### src/rtl/apb_master_bridge.sv
// Command-FIFO fed APB master: queues read/write commands and runs one APB transfer at a time.
// Optional macro APB_MASTER_TIMEOUT_EN bounds the ACCESS phase and flags an error response.
module apb_master_bridge #(
    parameter int unsigned ADDR_WIDTH     = 32,
    parameter int unsigned DATA_WIDTH     = 32,
    parameter int unsigned FIFO_DEPTH     = 4,
    parameter int unsigned TIMEOUT_CYCLES = 16
) (
    input  logic                  PCLK,
    input  logic                  PRESETn,
    input  logic                  cmd_valid,
    output logic                  cmd_ready,
    input  logic                  cmd_write,
    input  logic [ADDR_WIDTH-1:0] cmd_addr,
    input  logic [DATA_WIDTH-1:0] cmd_wdata,
    output logic                  rsp_valid,
    input  logic                  rsp_ready,
    output logic                  rsp_write,
    output logic [DATA_WIDTH-1:0] rsp_rdata,
    output logic                  rsp_err,
    output logic                  PSEL,
    output logic                  PENABLE,
    output logic                  PWRITE,
    output logic [ADDR_WIDTH-1:0] PADDR,
    output logic [DATA_WIDTH-1:0] PWDATA,
    input  logic [DATA_WIDTH-1:0] PRDATA,
    input  logic                  PREADY
);

    localparam int unsigned PTR_W = $clog2(FIFO_DEPTH);
    localparam int unsigned CNT_W = $clog2(FIFO_DEPTH + 1);

    typedef enum logic [1:0] {
        IDLE,
        SETUP,
        ACCESS,
        RESP
    } state_t;

    state_t                  state_q, state_d;
    logic [PTR_W-1:0]        wr_ptr_q, rd_ptr_q;
    logic [CNT_W-1:0]        count_q, count_d;
    logic                    push_c, pop_c;

    logic                    fifo_write [FIFO_DEPTH];
    logic [ADDR_WIDTH-1:0]   fifo_addr  [FIFO_DEPTH];
    logic [DATA_WIDTH-1:0]   fifo_wdata [FIFO_DEPTH];

    logic                    psel_d, penable_d, pwrite_d;
    logic [ADDR_WIDTH-1:0]   paddr_d;
    logic [DATA_WIDTH-1:0]   pwdata_d;
    logic                    rsp_valid_d, rsp_write_d, rsp_err_d;
    logic [DATA_WIDTH-1:0]   rsp_rdata_d;

`ifdef APB_MASTER_TIMEOUT_EN
    localparam int unsigned TCNT_W = $clog2(TIMEOUT_CYCLES + 1);
    logic [TCNT_W-1:0]       tcnt_q, tcnt_d;
`else
    logic                    unused_timeout;
    assign unused_timeout = ^32'(TIMEOUT_CYCLES);
`endif

    assign push_c = cmd_valid && cmd_ready;

    // Command storage; contents need no reset since count gates every read.
    always_ff @(posedge PCLK) begin
        if (push_c) begin
            fifo_write[wr_ptr_q] <= cmd_write;
            fifo_addr[wr_ptr_q]  <= cmd_addr;
            fifo_wdata[wr_ptr_q] <= cmd_wdata;
        end
    end

    // Next-state and next-output logic for the transfer FSM.
    always_comb begin
        state_d     = state_q;
        pop_c       = 1'b0;
        psel_d      = PSEL;
        penable_d   = PENABLE;
        pwrite_d    = PWRITE;
        paddr_d     = PADDR;
        pwdata_d    = PWDATA;
        rsp_valid_d = rsp_valid;
        rsp_write_d = rsp_write;
        rsp_rdata_d = rsp_rdata;
        rsp_err_d   = rsp_err;
`ifdef APB_MASTER_TIMEOUT_EN
        tcnt_d      = tcnt_q;
`endif
        case (state_q)
            IDLE: begin
                psel_d    = 1'b0;
                penable_d = 1'b0;
                if (count_q != '0) begin
                    pop_c     = 1'b1;
                    psel_d    = 1'b1;
                    pwrite_d  = fifo_write[rd_ptr_q];
                    paddr_d   = fifo_addr[rd_ptr_q];
                    pwdata_d  = fifo_write[rd_ptr_q] ? fifo_wdata[rd_ptr_q] : '0;
                    state_d   = SETUP;
                end
            end
            SETUP: begin
                penable_d = 1'b1;
                state_d   = ACCESS;
`ifdef APB_MASTER_TIMEOUT_EN
                tcnt_d    = '0;
`endif
            end
            ACCESS: begin
                if (PREADY) begin
                    rsp_rdata_d = PWRITE ? '0 : PRDATA;
                    rsp_write_d = PWRITE;
                    rsp_err_d   = 1'b0;
                    rsp_valid_d = 1'b1;
                    psel_d      = 1'b0;
                    penable_d   = 1'b0;
                    state_d     = RESP;
                end
`ifdef APB_MASTER_TIMEOUT_EN
                else if (tcnt_q == TCNT_W'(TIMEOUT_CYCLES - 1)) begin
                    rsp_rdata_d = '0;
                    rsp_write_d = PWRITE;
                    rsp_err_d   = 1'b1;
                    rsp_valid_d = 1'b1;
                    psel_d      = 1'b0;
                    penable_d   = 1'b0;
                    state_d     = RESP;
                end else begin
                    tcnt_d = tcnt_q + TCNT_W'(1);
                end
`endif
            end
            RESP: begin
                if (rsp_ready) begin
                    rsp_valid_d = 1'b0;
                    state_d     = IDLE;
                end
            end
            default: state_d = IDLE;
        endcase
        count_d = count_q + CNT_W'(push_c) - CNT_W'(pop_c);
    end

    // All state and outputs; cmd_ready is precomputed from the next count.
    always_ff @(posedge PCLK) begin
        if (!PRESETn) begin
            state_q   <= IDLE;
            wr_ptr_q  <= '0;
            rd_ptr_q  <= '0;
            count_q   <= '0;
            cmd_ready <= 1'b0;
            PSEL      <= 1'b0;
            PENABLE   <= 1'b0;
            PWRITE    <= 1'b0;
            PADDR     <= '0;
            PWDATA    <= '0;
            rsp_valid <= 1'b0;
            rsp_write <= 1'b0;
            rsp_rdata <= '0;
            rsp_err   <= 1'b0;
`ifdef APB_MASTER_TIMEOUT_EN
            tcnt_q    <= '0;
`endif
        end else begin
            state_q   <= state_d;
            if (push_c) wr_ptr_q <= wr_ptr_q + PTR_W'(1);
            if (pop_c)  rd_ptr_q <= rd_ptr_q + PTR_W'(1);
            count_q   <= count_d;
            cmd_ready <= (count_d != CNT_W'(FIFO_DEPTH));
            PSEL      <= psel_d;
            PENABLE   <= penable_d;
            PWRITE    <= pwrite_d;
            PADDR     <= paddr_d;
            PWDATA    <= pwdata_d;
            rsp_valid <= rsp_valid_d;
            rsp_write <= rsp_write_d;
            rsp_rdata <= rsp_rdata_d;
            rsp_err   <= rsp_err_d;
`ifdef APB_MASTER_TIMEOUT_EN
            tcnt_q    <= tcnt_d;
`endif
        end
    end

endmodule

### config.mk
export PLATFORM = ihp-sg13g2
export DESIGN_NAME = apb_master_bridge
export DESIGN_NICKNAME = d
export VERILOG_FILES = /design/src/rtl/apb_master_bridge.sv
export SDC_FILE = /design/constraint.sdc
export NUM_CORES = 1
export LEC_CHECK = 0
export ABC_AREA = 0
export CAP_MARGIN = 30
export CORE_MARGIN = 22
export CORE_UTILIZATION = 68
export CTS_BUF_LIST = sg13g2_buf_8
export CTS_CLUSTER_DIAMETER = 40
export DETAILED_ROUTE_END_ITERATION = 7
export DONT_BUFFER_PORTS = 1
export PLACE_DENSITY = 0.95
export RECOVER_POWER = 50
export SLEW_MARGIN = 20
export SYNTH_ARGS = -nofsm -noshare
export SYNTH_HDL_FRONTEND = slang
export SYNTH_SLANG_ARGS = --single-unit
### constraint.sdc
create_clock -name PCLK -period 1.5 [get_ports PCLK]
set_input_delay 0.15 -clock PCLK [delete_from_list [all_inputs] [get_ports PCLK]]
set_output_delay 0.15 -clock PCLK [all_outputs]
set_load 0.01 [all_outputs]
==> key figures <==
Floorplan
  • Core area: 0.0435 mm2
  • Tap cells: 0
  • Die area: 0.0644 mm2
  • # rows: 55
  • Initial Util: 0.687
  • Chip width: 254 um
  • Die height: 254 um
  • I/O pin count: 205

Synth
  • Prevailing post-synth register cell: dfrbpq_1
  • Cell with the most instances after synthesis: dfrbpq_1
  • Synth area leaders: dfrbpq_1 (61%), mux2_1 (16%), mux4_1 (8.3%)
  • Dominant cell type by area after synthesis: dfrbpq_1
  • Synthesis Warnings: 1
  • Netlist cell types: 29
  • Mapped cell area: 0.0299 mm2
  • Syn Inst Count: 1187
  • Commonest cells post-synth: dfrbpq_1 (373), mux2_1 (263), a21oi_1 (104)
  • Area share of and/or/nand/nor cells after synthesis: 0.0638
  • Top-area cell type share of the netlist area: 0.611
  • XOR/XNOR Fraction of Synth Area: 0.00243
  • Largest family of logic cells by synthesized area: multiplexers
  • Mean Syn Cell Area: 25.2 um2
  • Post-synthesis mux area share: 0.242
  • Sequential-to-total area share from yosys stat: 0.611
  • Post-synthesis compound-gate area fraction: 0.0334
  • #FFs+latches synth: 373

Timing
  • F_max: 727 MHz
  • Setup Total Neg Slack: 0 ns
  • Max_slew headroom: 0.886
  • Crit path time final: 1.38 ns
  • Final setup fails: 0
  • Slew of the pin with the lowest slew margin: 0.286 ns
  • Max-fanout violation count: 1
  • Final Hold Fails: 0
  • Tcrit/Tclk final: 0.917
  • Clock Skews: 0.0218 ns
  • Slew Limit Fails: 0
  • Setup repair after global routing missed its margin: false

Clock network
  • Clk slew on worst S/H paths: 0.03 ns
  • CTS buffer count: 75
  • TritonCTS clock tree: built
  • Clk sinks: 373
  • H-tree depth: 4
  • Clock Tree Buf Depth: 3
  • Clock Latency Late Sink: 0.34 ns
  • Root Buffer: buf_8

Placed design
  • Placed cell areas: 0.0327 mm2
  • Dpl hpwl: 41.9 mm
  • Port Buffers: 0
  • GPL Wtd Cong: 0.607

Global routing
  • First-pass GRT wire length: 89.9 mm
  • Largest net degree at the start of global routing: 17
  • Grt ovf: 0
  • GRT Util Overall: 0.121
  • Vias in the first global route: 11400
  • Initial antenna violation count: 0

Min path
  • Worst hold path type: in2reg

Worst setup path
  • Cell repeated most along the worst path: buf_1
  • Data arrival time of the critical path: 1.56 ns
  • Setup crit start kind: register
  • Delay of the slowest critical-path stage: 0.25 ns
  • Worst-path cell chain: nor3_2 -> nand2b_1 -> buf_1 -> buf_1 -> nand2_1 -> a21oi_1
  • Worst R2R Setup Slack: 0.12 ns
  • WS Path Type: reg2reg
  • Crit end category: register
  • Critical Path Slowest Stage Cell: dfrbpq_1
  • WP data required: 1.68 ns
  • Worst path bufs/invs: 2
  • CP delay by family, top: buffers and inverters
  • Max FO, Critical Path: 8

Route
  • Starting DRC count in detailed routing: 666
  • First-pass detailed-route iteration total: 4
  • Routed WL: 61.3 mm
  • Routed via count: 10900
  • Metal2 Wirelength: 34.5 mm
  • ANT nets after route: 0
  • Drt wl/cell: 33.8 um
  • Metal3 WL: 24.4 mm
  • DRC: 0
  • Routed wl Metal4: 2.40 mm
  • Drt via density: 6.04

Finish
  • Nets: 1881
  • Area grow syn2layout: 22.2%
  • # diodes: 0
  • Share of layout cells above drive strength 1: 0.0838
  • Design area: 0.0365 mm2

Power and ir drop
  • Worst VDD drop: 10.6 mV
  • Leakage power: 745 nW
  • PwrDens: 823 mW/mm2
  • Tot Pwr: 30.1 mW

Run status
  • Violated checks: fanout limit
  • Status: complete, but fails checks

Flow run
  • Max-cap violation count: 0
sequential cells by signal, indices dropped and copies added (netlist names), named ones only:
signal      flops
wr_ptr_q        2
PADDR          32
rsp_rdata      32
fifo_addr     128
rsp_write       1
rsp_valid       1
state_q         2
cmd_ready       1
PSEL            1
PWRITE          1
PWDATA         32
rd_ptr_q        2
PENABLE         1
fifo_wdata    128
fifo_write      4
count_q         3
path summary, 6_finish.rpt:
kind,end,startpoint,cells past startpoint
setup / recovery,PWDATA[7],count_q[0],6
hold / removal,rsp_valid,PREADY,4
setup reg to reg,PWDATA[7],count_q[0],6
hold reg to reg,fifo_addr[2][7],fifo_addr[2][7],1
metrics by stage:
stage | setup WS, ns | hold WS (ns) | utilization | instances
finish | 0.124 | 0.0390 | 0.840 | 1813
global route | 0.00884 | -0.00541 | 0.840 | 1813
CTS | 0.146 | 0.00189 | 0.838 | 1807
detailed placement | 0.164 | 0.253 | 0.751 | 1603
global placement | 0.214 | 0.242 | 0.751 | 1603
floorplan | 0.468 | 0.237 | - | 1559
power by group:
group / total (mW) / internal [mW] / switching (mW)
clock: 7.32 / 4.47 / 2.85
sequential: 17.7 / 16.5 / 1.16
combinational: 5.03 / 2.60 / 2.43
total: 30.1 / 23.6 / 6.43
worst min-delay path, stage by stage:
cell and delay, ns:
a21oi_1 0.06, nor2_1 0.04, a21oi_1 0.04, nor2_1 0.03
cell families after synthesis:
logic type,count (synthesis)
other cells,2
simple gates,235
compound gates,109
flops,373
xor+xnor,5
buf+inv,135
mux,328
layout make-up:
type                            count  area [um2]
Clock inverter                     21         156
Fill cell                        1263        6980
Tie cell                          374        2710
Multi-Input combinational cell    677       10200
Timing Repair Buffer              240        2840
Clock buffer                       90        2120
Sequential cell                   373       18300
Inverter                           38         207
cell usage in the layout (no fill, tap or decap), types with 2 or more instances in the layout:
cell / n
inv_4: 4
buf_8: 96
nand2b_1: 2
mux4_1: 65
dfrbpq_1: 373
a21oi_1: 104
buf_2: 31
nand4_1: 3
nor2_2: 2
nor3_2: 2
buf_1: 98
xnor2_1: 5
nand3_1: 36
nor2_1: 45
o21ai_1: 3
inv_1: 44
dlygate4sd3_1: 99
buf_4: 6
nand2_1: 101
and2_1: 4
nor3_1: 35
inv_2: 11
mux2_1: 263
tiehi: 373
what timing repair did:
| action | CTS | global route |
|---|---|---|
| resized for setup | 0 | 1 |
| setup buffers | 0 | 0 |
| endpoints found under the hold margin | 289 | 6 |
| hold buffers | 93 | 6 |
| endpoints found under the setup margin | 0 | 2 |
layer usage:
layer	GRT usage	vias up	share of wire
Metal1	-	5421	-
Metal2	0.328	5213	0.56
Metal3	0.169	305	0.40
Metal4	0.00595	4	0.039
Metal5	0	-	0.000082
Note: power is estimated with default switching activity, not from simulation.
